--- config.mk ---
export PLATFORM = ihp-sg13g2
export DESIGN_NAME = conv_enc_tx
export DESIGN_NICKNAME = d
export VERILOG_FILES = /design/src/rtl/conv_pkg.sv /design/src/rtl/conv_enc_core.sv /design/src/rtl/conv_enc_tx.sv
export SDC_FILE = /design/constraint.sdc
export NUM_CORES = 1
export LEC_CHECK = 0
export BUFFER_PORTS_ARGS = -buffer_cell sg13g2_buf_2
export CAP_MARGIN = 25
export CORE_MARGIN = 20
export CORE_UTILIZATION = 26
export CTS_BUF_LIST = sg13g2_buf_4 sg13g2_buf_8
export DETAILED_ROUTE_END_ITERATION = 7
export GPL_ROUTABILITY_DRIVEN = 1
export PLACE_DENSITY = 0.4
export RECOVER_POWER = 50
export SLEW_MARGIN = 10
export SYNTH_ARGS = -nofsm -noshare
export SYNTH_HDL_FRONTEND = slang
export SYNTH_SLANG_ARGS = --single-unit
--- constraint.sdc ---
create_clock -name clk -period 1.31 [get_ports clk]
set_input_delay 0.262 -clock clk [delete_from_list [all_inputs] [get_ports clk]]
set_output_delay 0.262 -clock clk [all_outputs]
set_load 0.005 [all_outputs]
--- src/rtl/conv_pkg.sv ---
// conv_pkg: shared constants and types for the rate-1/2, K=3 convolutional
// encoder/decoder pair.
//   K            constraint length (encoder memory is K-1 bits)
//   G0/G1_DEFAULT default generator polynomials; MSB taps the current input bit
//   state_t      transmit FSM states
//   nsym()       symbols per frame for a given message length (data + tail)
package conv_pkg;

  localparam int K = 3;

  localparam logic [K-1:0] G0_DEFAULT = 3'b111;
  localparam logic [K-1:0] G1_DEFAULT = 3'b101;

  typedef enum logic {
    IDLE = 1'b0,
    SEND = 1'b1
  } state_t;

  // Each message bit yields one symbol, and K-1 zero tail bits flush the
  // encoder memory back to zero at frame end.
  function automatic int nsym(input int msg_len);
    return msg_len + K - 1;
  endfunction

endpackage

--- src/rtl/conv_enc_core.sv ---
// conv_enc_core: convolutional encoder kernel. It holds the K-1 bit state
// register and forms the 2-bit code symbol combinationally from the current
// input bit and that state.
//   clk, rst_n  clock, async active-low reset
//   clear       force the encoder state to zero (start of a frame)
//   step        advance the state by one input bit
//   u           current input bit
//   sym         code symbol {g0, g1} for (u, state)
module conv_enc_core
  import conv_pkg::*;
#(
  parameter logic [K-1:0] G0 = G0_DEFAULT,
  parameter logic [K-1:0] G1 = G1_DEFAULT
) (
  input  logic       clk,
  input  logic       rst_n,
  input  logic       clear,
  input  logic       step,
  input  logic       u,
  output logic [1:0] sym
);

  // s[K-2] is the most recent past bit, s[0] the oldest.
  logic [K-2:0] s;
  logic [K-1:0] sr;

  assign sr  = {u, s};
  assign sym = {^(sr & G0), ^(sr & G1)};

  always_ff @(posedge clk or negedge rst_n) begin
    // NOTE: state registers use non-blocking assignments so every flop in
    // the design samples pre-edge values, independent of block ordering.
    if (!rst_n) begin
      s <= '0;
    end else if (clear) begin
      s <= '0;
    end else if (step) begin
      s <= sr[K-1:1];
    end
  end

endmodule

--- src/rtl/conv_enc_tx.sv ---
// conv_enc_tx: rate-1/2 convolutional encoder and symbol transmitter.
// Accepts a parallel message, appends K-1 zero tail bits and hands out one
// registered 2-bit symbol per rising edge of the receiver's data_ack.
//   clk, rst_n  clock, async active-low reset
//   msg_in      message word, MSB encoded first
//   msg_valid   message offered (taken only in IDLE)
//   msg_ready   block idle and able to accept a message
//   tx          current code symbol {g0, g1}; holds between requests
//   seq_rdy     frame in progress, receiver may request symbols
//   data_ack    receiver request; each rising edge pulls one symbol
//   frame_done  one-cycle pulse with the last symbol of a frame
module conv_enc_tx
  import conv_pkg::*;
#(
  parameter int           MSG_LEN = 10,
  parameter logic [K-1:0] G0      = G0_DEFAULT,
  parameter logic [K-1:0] G1      = G1_DEFAULT
) (
  input  logic               clk,
  input  logic               rst_n,
  input  logic [MSG_LEN-1:0] msg_in,
  input  logic               msg_valid,
  output logic               msg_ready,
  output logic [1:0]         tx,
  output logic               seq_rdy,
  input  logic               data_ack,
  output logic               frame_done
);

  localparam int NSYM  = nsym(MSG_LEN);
  localparam int CNT_W = $clog2(NSYM + 1);

  state_t             state;
  logic [MSG_LEN-1:0] msg_sr;
  logic [CNT_W-1:0]   sym_cnt;
  logic               ack_q;
  logic               ack_edge;
  logic               load;
  logic               step;
  logic               u;
  logic [1:0]         sym;

  assign ack_edge = data_ack & ~ack_q;
  assign load     = (state == IDLE) & msg_valid;
  assign step     = (state == SEND) & ack_edge;

  always_comb begin
    // NOTE: every always_comb output gets a default first so no path can
    // leave it unassigned and infer a latch.
    u = 1'b0;
    if (sym_cnt < CNT_W'(MSG_LEN)) begin
      u = msg_sr[MSG_LEN-1];
    end
  end

  conv_enc_core #(
    .G0 (G0),
    .G1 (G1)
  ) u_core (
    .clk   (clk),
    .rst_n (rst_n),
    .clear (load),
    .step  (step),
    .u     (u),
    .sym   (sym)
  );

  always_ff @(posedge clk or negedge rst_n) begin
    if (!rst_n) begin
      state      <= IDLE;
      msg_sr     <= '0;
      sym_cnt    <= '0;
      ack_q      <= 1'b0;
      tx         <= 2'b00;
      seq_rdy    <= 1'b0;
      msg_ready  <= 1'b1;
      frame_done <= 1'b0;
    end else begin
      // The edge detector runs in every state so a request already high on
      // entry to SEND is not mistaken for a fresh one.
      ack_q      <= data_ack;
      frame_done <= 1'b0;
      case (state)
        IDLE: begin
          if (msg_valid) begin
            msg_sr    <= msg_in;
            sym_cnt   <= '0;
            seq_rdy   <= 1'b1;
            msg_ready <= 1'b0;
            state     <= SEND;
          end
        end
        SEND: begin
          if (ack_edge) begin
            tx      <= sym;
            msg_sr  <= msg_sr << 1;
            sym_cnt <= sym_cnt + 1'b1;
            if (sym_cnt == CNT_W'(NSYM - 1)) begin
              frame_done <= 1'b1;
              seq_rdy    <= 1'b0;
              msg_ready  <= 1'b1;
              state      <= IDLE;
            end
          end
        end
        default: state <= IDLE;
      endcase
    end
  end

endmodule

# --- Word level (Yosys, flattened, before mapping) ---
# Cells that the tools add are included.
# Widths: inputs -> output; s select.
classes:
  n_addsub: 1
  n_mux: 24
  reduce_logical: 6
  multipliers: 0
  eq_ne: 4
  div_mod_pow: 0
  magnitude_cmp: 1
  shifts: 0
  bitwise: 5
ops:
  columns: ["operator", "count"]
  rows:
  - ["$mux 10", 2]
  - ["$pmux 10 s2", 1]
  - ["$mux 1", 13]
  - ["$mux 4", 2]
  - ["$pmux 4 s2", 1]
  - ["$pmux 1 s2", 3]
  - ["$reduce_xor 3->1", 2]
  - ["$add 4x1->4 const B", 1]
  - ["$eq 4x4->1 const B", 1]
  - ["$lt 4x4->1 const B", 1]
  - ["$mux 2", 2]
  - ["$ne 2x1->1 const B", 2]
  - ["$reduce_and 2->1", 2]
  - ["$and 1x1->1", 3]
  - ["$reduce_and 3->1", 1]
  - ["$ne 2x2->1 const B", 1]
  - ["$not 1->1", 2]
  - ["$reduce_bool 2->1", 1]
totals:
  latchBits: 0
  inputBits: 14
  ram_bits: 0
  romBits: 0
  output_inout_bits: 5
  register_bits: 23
  wordCells: 50
  mem_count: 0

# --- Logic depth before layout (Yosys ltp) ---
# Gate-level depths: netlist of the first run.
logic_depth:
  word_depth: 5
  ltp_mapped: 6
  depth_no_buf: 4

# --- Cells and area by module ---
# Synthesis of the first run repeated with hierarchy kept, for this count alone.
hier_totals:
  hier_cells: 89
  area_unflattened_um2: 1930.5
modules_own_cells:
  columns: ["module", "cells_per_inst", "n_inst", "area_per_inst_um2"]
  rows:
  - ["conv_enc_tx", 79, 1, 1752.7]
  - ["conv_enc_core", 10, 1, 177.8]

# --- Least setup slack after synthesis of the first run ---
# No wires, ideal clock.
synth_path:
  path_type: "input to register"
  from: "input port data_ack"
  to: "register sym_cnt[3]"
  t_required_ns: 1.188
  stages: 5
  arrival_time_ns: 0.710
  setup_slack_ns: 0.479
  setup_time_ns: 0.122
  path_cell_list: "nand3b_1 buf_4 nor3_2 xnor2_1 nor2_1"
synth_between:
  elab_chain_len: 3
synth_lines:
  columns: ["element", "line_no", "rtl"]
  rows:
  - ["from (decl)", "conv_enc_tx.sv:26", "input logic data_ack,"]
  - ["$and 1x1->1", "conv_enc_tx.sv:43", "assign ack_edge = data_ack & ~ack_q;"]
  - ["$ne 2x1->1 (no line)", null, null]
  - ["$reduce_and 2->1 (no line)", null, null]
  - ["to (signal assigned)", "conv_enc_tx.sv:97", "sym_cnt <= sym_cnt + 1'b1;"]
  - ["to (decl)", "conv_enc_tx.sv:35", "logic [CNT_W-1:0] sym_cnt;"]
# Every way passes these cells.
# A chain may end at the register's enable or synchronous reset.

# --- Worst setup path in the final report of the first run ---
layout_path:
  from: "register state"
  to: "register msg_sr[9]"
layout_between:
  elab_chain_len: 3
  word_cells_on_any_way: 5
layout_lines:
  columns: ["element", "line_no", "rtl"]
  rows:
  - ["from (decl)", "conv_enc_tx.sv:33", "state_t state;"]
  - ["from (signal assigned)", "conv_enc_tx.sv:70", "state <= IDLE;"]
  - ["from (signal assigned)", "conv_enc_tx.sv:90", "state <= SEND;"]
  - ["from (signal assigned)", "conv_enc_tx.sv:102", "state <= IDLE;"]
  - ["$not 1->1", null, null]
  - ["$ne 2x2->1 (no line)", null, null]
  - ["$reduce_and 2->1 (no line)", null, null]
  - ["to (signal assigned)", "conv_enc_tx.sv:86", "msg_sr <= msg_in;"]
  - ["to (signal assigned)", "conv_enc_tx.sv:96", "msg_sr <= msg_sr << 1;"]
  - ["to (decl)", "conv_enc_tx.sv:34", "logic [MSG_LEN-1:0] msg_sr;"]
# Several ways; a longest one is shown, not always the timed one.

==> impl_metrics.yaml, run 1 <==
outcome:
  status: "finished, final reports clean"
clock_network:
  ctsResizeCount: 0
  htree_levels: 2
  clock_path_buffers: 2
  cts_setup_buffers: 0
  cts.sink_count: 23
  root_buffer: "buf_4"
  clk_pin_slew_ns: 0.04
  numCtsBuffers: 5
  cts_hold_buf: 0
  clk_latency_ns: 0.19
  cts_tree: "done"
critical_path:
  crit_type: "register to register"
  crit_buf_inv: 3
  path_common_cell: "buf_1"
  cp-start-kind: "register"
  path_max_fanout: 8
  slowest_stage: "dfrbpq_1"
  cpPeakStageDelay_ns: 0.20
  crit_chain: "buf_1 -> buf_1 -> buf_1 -> nor2b_1 -> a21oi_1 -> o21ai_1"
  critPathArrivalTime_ns: 1.09
  end_kind: "register"
  crit_family: "buffers and inverters"
  cp_data_required_time_ns: 1.39
route:
  vias_per_cell: 5.47
  top_layer_used: "Metal4"
  wl_metal2_um: 1640
  firstDrtPassIters: 4
  num_vias: 733
  wl_metal4_um: 31
  ant_nets: 0
  routedWlPerCell_um: 23.7
  drtIter0Drc: 29
  totalWireLength_um: 3170
  drc: 0
  metal3_length_um: 1510
floorplan:
  die_w_um: 126
  dieArea_um2: 15800
  tap_cells: 0
  ios: 19
  core.rowCount: 21
  start_util: 0.282
  core_area_um2: 6780
  die_y_um: 126
synthesis:
  ys_seq_area_frac: 0.589
  yosysWarnings: 1
  ys_types: 21
  ys_ff_latch: 23
  syn_area_um2: 1910
  syn_avg_cell_area_um2: 17.9
  syn_nets: 121
  syn_inst: 107
global_routing:
  grt_pass1_wl_um: 5170
  grt.overflow.total: 0
  first_global_vias: 862
  antenna_found_initial: 0
  grt_max_degree: 9
  gr-usage-all-layers: 0.0308
placed_design:
  portBuffers: 18
  dp_hpwl_um: 2470
  routabilityCongestion: 0.487
timing:
  drv_fanout: 0
  slew_headroom: 0.910
  slew_violations: 0
  min_period_ns: 1.01
  skew_ns: 0.00193
  fin_tns_setup_ns: 0
  setup_viol: 0
  rsz0062_at_grt: "false"
  max_freq_mhz: 990
  worst_slew_pin_slew_ns: 0.226
  fin_crit_sh: 0.771
  hold_viol: 0
pwr:
  power.density_nw_per_um2: 902
  ir_worst_vdd_mv: 4.46
  p_leak_uw: 0.297
cells_and_area:
  final_cell_mix: "23 x dfrbpq_1, 17 x o21ai_1, 16 x buf_2"
  drive_gt1_frac: 0.172
  n_antenna_cell: 0
  final_nets: 149
  areaGrowthSynthToFinish_pct: 11.0
  fin_util: 0.313
  layout_commonest_cell: "dfrbpq_1"
min_path:
  holdCritPathClass: "input port to register"
flow_run:
  drv_cap: 0
-- cell families (layout without fill, tap and decap cells) --
family	Yosys count	after routing	share of synthesized area
DFF	23	23	0.589
xor gates and xnor gates	5	5	0.0379
AOI/OAI and AO/OA	27	27	0.129
and+or+nand+nor	38	38	0.167
muxes	1	1	0.00948
buffers and inverters	13	40	0.0682
-- synthesized netlist by cell type --
cell	n	area share
o21ai_1	17	0.081
xnor2_1	4	0.030
inv_1	7	0.020
xor2_1	1	0.0076
nand2b_1	1	0.0047
nor3_2	1	0.0085
buf_8	2	0.025
dfrbpq_1	23	0.59
nand3b_1	1	0.0066
a22oi_1	1	0.0057
buf_4	2	0.015
nand2_1	15	0.057
buf_2	1	0.0047
and3_2	1	0.0066
nor2_1	7	0.027
a21oi_1	9	0.043
buf_1	1	0.0038
and2_1	1	0.0047
mux2_1	1	0.0095
nor2b_1	10	0.047
nand3_1	1	0.0047
-- per-stage QoR --
step                cell area (um2)  setup slack [ns]  total power, uW  hold slack, ns  instances
floorplan                      1910             0.479             1530           0.263        107
global placement               2050             0.217             1640           0.273        128
detailed placement             2050             0.153             1640           0.278        128
CTS                            2130             0.273             1950           0.153        134
global route                   2120             0.185             2030           0.153        134
finish                         2120             0.300             1920           0.162        134
-- metal layers --
metal | track usage | up-vias
Metal4 | 0.00119 | 0
Metal2 | 0.0726 | 304
Metal5 | 0 | -
Metal3 | 0.0520 | 4
Metal1 | - | 425
-- layout make-up --
cell class                      count  area [um2]
Inverter                            7        38.1
Clock buffer                        5        72.6
Fill cell                         469        4660
Multi-Input combinational cell     71         657
Sequential cell                    23        1130
Clock inverter                      1        5.44
Timing Repair Buffer               27         225
-- final timing paths --
check	startpoint	endpoint	slack [ns]	cells after the start
setup / recovery	state$_DFF_PN0_	msg_sr[9]$_DFFE_PN0P_	0.30	6
hold / removal	data_ack	ack_q$_DFF_PN0_	0.16	1
setup reg to reg	state$_DFF_PN0_	msg_sr[9]$_DFFE_PN0P_	0.30	6
hold reg to reg	tx[1]$_DFFE_PN0P_	tx[1]$_DFFE_PN0P_	0.29	2
max in group asynchronous	rst_n	msg_sr[9]$_DFFE_PN0P_	0.67	2
min in group asynchronous	rst_n	msg_ready$_DFFE_PN1P_	0.34	1
-- where the power goes --
group	total (uW)	switching (uW)	internal, uW
combinational	310	154	157
clock	298	155	143
sequential	1310	79.1	1230
total	1920	388	1530
-- state kept, by name, summed over array words and instances (netlist names) --
name        count
u_core.s        2
ack_q           1
sym_cnt         4
msg_sr         10
tx              2
msg_ready       1
state           1
frame_done      1
seq_rdy         1
Note: power is estimated with default switching activity, not from simulation.
==> inputs of run 2 (changes only) <==
--- a/config.mk
+++ b/config.mk
@@ -12,7 +12,7 @@
 export CTS_BUF_LIST = sg13g2_buf_4 sg13g2_buf_8
 export DETAILED_ROUTE_END_ITERATION = 7
 export GPL_ROUTABILITY_DRIVEN = 1
-export PLACE_DENSITY = 0.4
+export PLACE_DENSITY = 0.42
 export RECOVER_POWER = 50
 export SLEW_MARGIN = 10
 export SYNTH_ARGS = -nofsm -noshare
==> constraint.sdc (replaced) <==
create_clock -name clk -period 0.9 [get_ports clk]
set_input_delay 0.18 -clock clk [delete_from_list [all_inputs] [get_ports clk]]
set_output_delay 0.18 -clock clk [all_outputs]
set_load 0.005 [all_outputs]
==> run 2 against run 1 <==
Setup slack got worse by 0.25 ns. Sequential share of layout area decreased by 2.6 points. Via count grew 5.2%. Combinational power increased by 55%.
==> impl_metrics.yaml, run 2 (synthesis results as in run 1) <==
outcome:
  status: "finished, final reports clean"
cells_and_area:
  drive_gt1_frac: 0.221
  largestRegisters: "msg_sr x10, sym_cnt x4"
  largest_reg_flops: 10
  instances_no_fill: 145
  regMostFlops: "msg_sr"
  areaGrowthSynthToFinish_pct: 16.9
  final_cell_mix: "22 x dfrbpq_1, 20 x buf_2, 17 x o21ai_1"
  n_antenna_cell: 0
  final_nets: 160
  layout_commonest_cell: "dfrbpq_1"
clock_network:
  clk_latency_ns: 0.19
  clock_path_buffers: 2
  htree_levels: 2
  cts_tree: "done"
  numCtsBuffers: 5
  clk_pin_slew_ns: 0.05
  cts.sink_count: 23
  cts_hold_buf: 0
  root_buffer: "buf_4"
critical_path:
  path_max_fanout: 8
  cp_data_required_time_ns: 0.96
  slowest_stage: "dfrbpq_2"
  crit_buf_inv: 1
  cpPeakStageDelay_ns: 0.20
  crit_family: "simple AND/OR/NAND/NOR gates"
  critPathArrivalTime_ns: 0.92
  end_kind: "register"
  cp-start-kind: "register"
  crit_chain: "nand3b_1 -> and2_2 -> buf_4 -> o21ai_1"
  crit_type: "register to register"
  r2r_slack_ns: 0.05
pwr:
  finalPower_uw: 2820
  seqPwrFrac: 0.675
  clkPwrFrac: 0.155
  power_frac_comb: 0.170
  ir_worst_vdd_mv: 5.61
  power.density_nw_per_um2: 1260
  p_leak_uw: 0.289
  p_int_uw: 2250
  netSwitchingFraction: 0.204
  switchingPower_uw: 576
timing:
  worst_slew_pin_slew_ns: 0.238
  rsz0062_at_grt: "true"
  setup_viol: 0
  fin_crit_sh: 0.947
  slew_violations: 0
  min_period_ns: 0.852
  drv_fanout: 0
  hold_viol: 0
  skew_ns: 0.00357
  slew_headroom: 0.905
  max_freq_mhz: 1170
route:
  num_vias: 771
  drc: 0
  ant_nets: 0
  routedWlPerCell_um: 21.7
  drtIter0Drc: 10
  totalWireLength_um: 3150
  vias_per_cell: 5.32
  firstDrtPassIters: 4
min_path:
  holdCritPathClass: "input port to register"
global_routing:
  grtUsagemetal4: 0
  use_metal2: 0.0705
  antenna_found_initial: 0
  gr-usage-all-layers: 0.0292
  grt.overflow.total: 0
  grt_pass1_wl_um: 5050
  grtUsagemetal3: 0.0491
  first_global_vias: 858
  grt_max_degree: 9
  busiest_layer: "Metal2"
floorplan:
  ios: 19
  core_area_um2: 6780
  die_y_um: 126
  tap_cells: 0
  start_util: 0.282
  core.rowCount: 21
  dieArea_um2: 15800
  die_w_um: 126
flow_run:
  drv_cap: 0
placed_design:
  routabilityCongestion: 0.471
  dp_hpwl_um: 2440
  portBuffers: 18
  placed_cells: 135
## run 2: changes by cell type in the layout (fill, tap and decap cells not counted)
cell / delta
buf_1: +4
dfrbpq_2: +1
dfrbpq_1: -1
and2_2: +1
buf_2: +4
buf_4: +3
and2_1: -1
## run 2: area by class of cell
cell class,instances,area (um2)
repair buffers,38,334
clock inverters,1,5.44
inverters,7,38.1
flip-flops and latches,23,1130
fillers,470,4550
multi-input cells,71,659
clock buffers,5,72.6
## run 2: stage by stage
step | setup slack, ns | area, um2 | TNS (ns) | hold WS, ns | utilization
2_1_floorplan | 0.128 | 1910 | 0 | 0.212 | -
3_3_place_gp | -0.00259 | 2130 | -0.00274 | 0.272 | 0.314
3_5_place_dp | -0.0344 | 2130 | -0.0797 | 0.277 | 0.314
4_1_cts | 0.00721 | 2220 | 0 | 0.0725 | 0.327
5_1_grt | -0.0288 | 2240 | -0.124 | 0.0638 | 0.330
6_report | 0.0475 | 2240 | 0 | 0.0787 | 0.330
## run 2: worst paths after layout
kind,depth (start not counted),startpoint,endpoint
max in group asynchronous,3,rst_n,tx[0]$_DFFE_PN0P_
min,1,data_ack,ack_q$_DFF_PN0_
min in group asynchronous,1,rst_n,state$_DFF_PN0_
max reg2reg,4,state$_DFF_PN0_,msg_sr[5]$_DFFE_PN0P_
min reg2reg,2,msg_sr[7]$_DFFE_PN0P_,msg_sr[7]$_DFFE_PN0P_
max,4,state$_DFF_PN0_,msg_sr[5]$_DFFE_PN0P_
## run 2: layer usage
layer	routed length, um	share of wire	vias to the layer above
Metal2	1730	0.55	326
Metal3	1400	0.44	4
Metal4	14	0.0045	0
Metal1	-	-	441
Metal5	0	0	-
## run 2: power by group through the flow
stage	Combinational (uW)	Clock [uW]	Sequential, uW
6_report	481	438	1910
2_1_floorplan	333	0	1900
5_1_grt	550	490	1930
4_1_cts	487	452	1910
3_5_place_dp	484	0	1930
3_3_place_gp	475	0	1930
## run 2: timing repair
action | in CTS | in global routing
cloned | 0 | 0
endpoints found under the setup margin | 4 | 19
pin swaps | 1 | 3
gates resized for setup | 1 | 6
setup buffers | 1 | 3
==> inputs of run 3 (changes only) <==
--- a/config.mk
+++ b/config.mk
@@ -9,10 +9,9 @@
 export CAP_MARGIN = 25
 export CORE_MARGIN = 20
 export CORE_UTILIZATION = 26
-export CTS_BUF_LIST = sg13g2_buf_4 sg13g2_buf_8
+export CTS_BUF_LIST = sg13g2_buf_16
 export DETAILED_ROUTE_END_ITERATION = 7
 export GPL_ROUTABILITY_DRIVEN = 1
-export PLACE_DENSITY = 0.42
 export RECOVER_POWER = 50
 export SLEW_MARGIN = 10
 export SYNTH_ARGS = -nofsm -noshare
==> run 3 against run 2 <==
Non-clock buffer count shrank 6. Flip-flop and latch count did not move. Sequential share of layout area down 2.3 points. Cell count down 4.1%. Combinational power decreased by 2%. Clock power increased to 2.6 times the previous value. Largest cell class unchanged.
==> impl_metrics.yaml, run 3 (synthesis results as in run 1) <==
floorplan:
  core_area_um2: 6780
  core.rowCount: 21
  die_w_um: 126
  start_util: 0.282
  die_y_um: 126
  tap_cells: 0
  ios: 19
  dieArea_um2: 15800
critical_path:
  r2r_cells: 4
  cp_data_required_time_ns: 0.91
  critPathArrivalTime_ns: 0.86
  cp-start-kind: "register"
  r2r_slack_ns: 0.06
  crit_type: "register to register"
  end_kind: "register"
  timing.rr.start: "state$_DFF_PN0_"
  r2r_end: "seq_rdy$_DFFE_PN0P_"
  path_max_fanout: 4
route:
  routedWlPerCell_um: 21.5
  wl_metal2_um: 1600
  metal3_length_um: 1370
  vias_per_cell: 5.58
  drtIter0Drc: 8
  totalWireLength_um: 2990
  firstDrtPassIters: 4
  drc: 0
  wl_metal4_um: 22
  num_vias: 776
  ant_nets: 0
min_path:
  holdCritPathClass: "input port to register"
  hold_end: "ack_q$_DFF_PN0_"
  holdPathStages: 1
  min-delay-start: "data_ack"
placed_design:
  dp_hpwl_um: 2320
  post-place-ws_ns: -0.00852
  portBuffers: 18
  routabilityCongestion: 0.495
timing:
  worst_slack_ns: 0.0574
  skew_ns: 0.00115
  slew_headroom: 0.912
  drv_fanout: 0
  worst_slew_pin_slew_ns: 0.220
  slew_violations: 0
  setup_viol: 0
  max_freq_mhz: 1190
  hold_viol: 0
  fin_tns_setup_ns: 0
  holdWs_ns: 0.143
  min_period_ns: 0.843
  fin_crit_sh: 0.936
clock_network:
  cts_hold_buf: 0
  cts_tree: "done"
  numCtsBuffers: 5
  clk_pin_slew_ns: 0.02
  root_buffer: "buf_16"
  clk_latency_ns: 0.13
  cts.sink_count: 23
  htree_levels: 2
  clock_path_buffers: 2
cells_and_area:
  fill_cells: 454
  areaGrowthSynthToFinish_pct: 22.3
  largest_reg_flops: 10
  drive_gt1_frac: 0.223
  final_nets: 154
  regMostFlops: "msg_sr"
  layout_commonest_cell: "dfrbpq_1"
  largestRegisters: "msg_sr x10, sym_cnt x4"
  fin_util: 0.345
  final_cell_mix: "23 x dfrbpq_1, 21 x buf_2, 17 x o21ai_1"
  n_antenna_cell: 0
pwr:
  p_leak_uw: 0.289
  finalPower_uw: 3510
  ir_worst_vdd_mv: 14.3
  power.density_nw_per_um2: 1500
global_routing:
  antenna_found_initial: 0
  grt_pass1_wl_um: 4850
  grt.overflow.total: 0
  first_global_vias: 848
  gr-usage-all-layers: 0.0283
  grt_max_degree: 9
outcome:
  status: "finished, final reports clean"
flow_run:
  drv_cap: 0
-- run 3: cell count changes in the layout (fill, tap and decap cells not counted), sizes merged --
cell	change
buf	-6
-- run 3: critical path, stage by stage, from the launching register on --
cell,delay (ns)
dfrbpq_1,0.19
nand3b_1,0.14
nor2_1,0.13
and3_2,0.19
o21ai_1,0.06
-- run 3: layer usage --
metal   track usage  share of wire  vias to the layer above
Metal5            0              0                        -
Metal4            0         0.0074                        0
Metal3       0.0462           0.46                        6
Metal2       0.0699           0.54                      341
Metal1            -              -                      429
-- run 3: metrics by stage --
stage               cells  cell area, um2
global route          139            2340
floorplan             107            1910
CTS                   138            2320
detailed placement    132            2090
finish                139            2340
global placement      132            2090
-- run 3: final cells by class --
cell class | instances | area, um2 | share of cell area
inverter | 7 | 38.1 | 0.0163
clock buffer | 5 | 227 | 0.0969
clock inverter | 1 | 5.44 | 0.00233
multi-input combinational | 71 | 659 | 0.281
timing repair buffer | 32 | 285 | 0.122
sequential | 23 | 1130 | 0.481
-- run 3: repair_timing --
action / 4_1_cts / 5_1_grt
endpoints found under the setup margin: 0 / 18
setup buffers: 0 / 1
gates resized for setup: 0 / 8
-- run 3: how the worst max path moves through the flow --
stage	start	endpoint	slack (ns)	cells after the start
4_1_cts	state$_DFF_PN0_	u_core.s[0]$_DFFE_PN0P_	0.02	6
3_3_place_gp	data_ack	u_core.s[0]$_DFFE_PN0P_	0.02	7
3_5_place_dp	data_ack	u_core.s[0]$_DFFE_PN0P_	-0.009	7
5_1_grt	state$_DFF_PN0_	msg_sr[1]$_DFFE_PN0P_	-0.02	4
6_report	state$_DFF_PN0_	seq_rdy$_DFFE_PN0P_	0.06	4
2_1_floorplan	state$_DFF_PN0_	u_core.s[1]$_DFFE_PN0P_	0.13	6
-- run 3: power breakdown --
group | switching, uW | internal (uW) | total (uW)
Combinational | 231 | 242 | 473
Clock | 309 | 811 | 1120
Sequential | 114 | 1800 | 1910
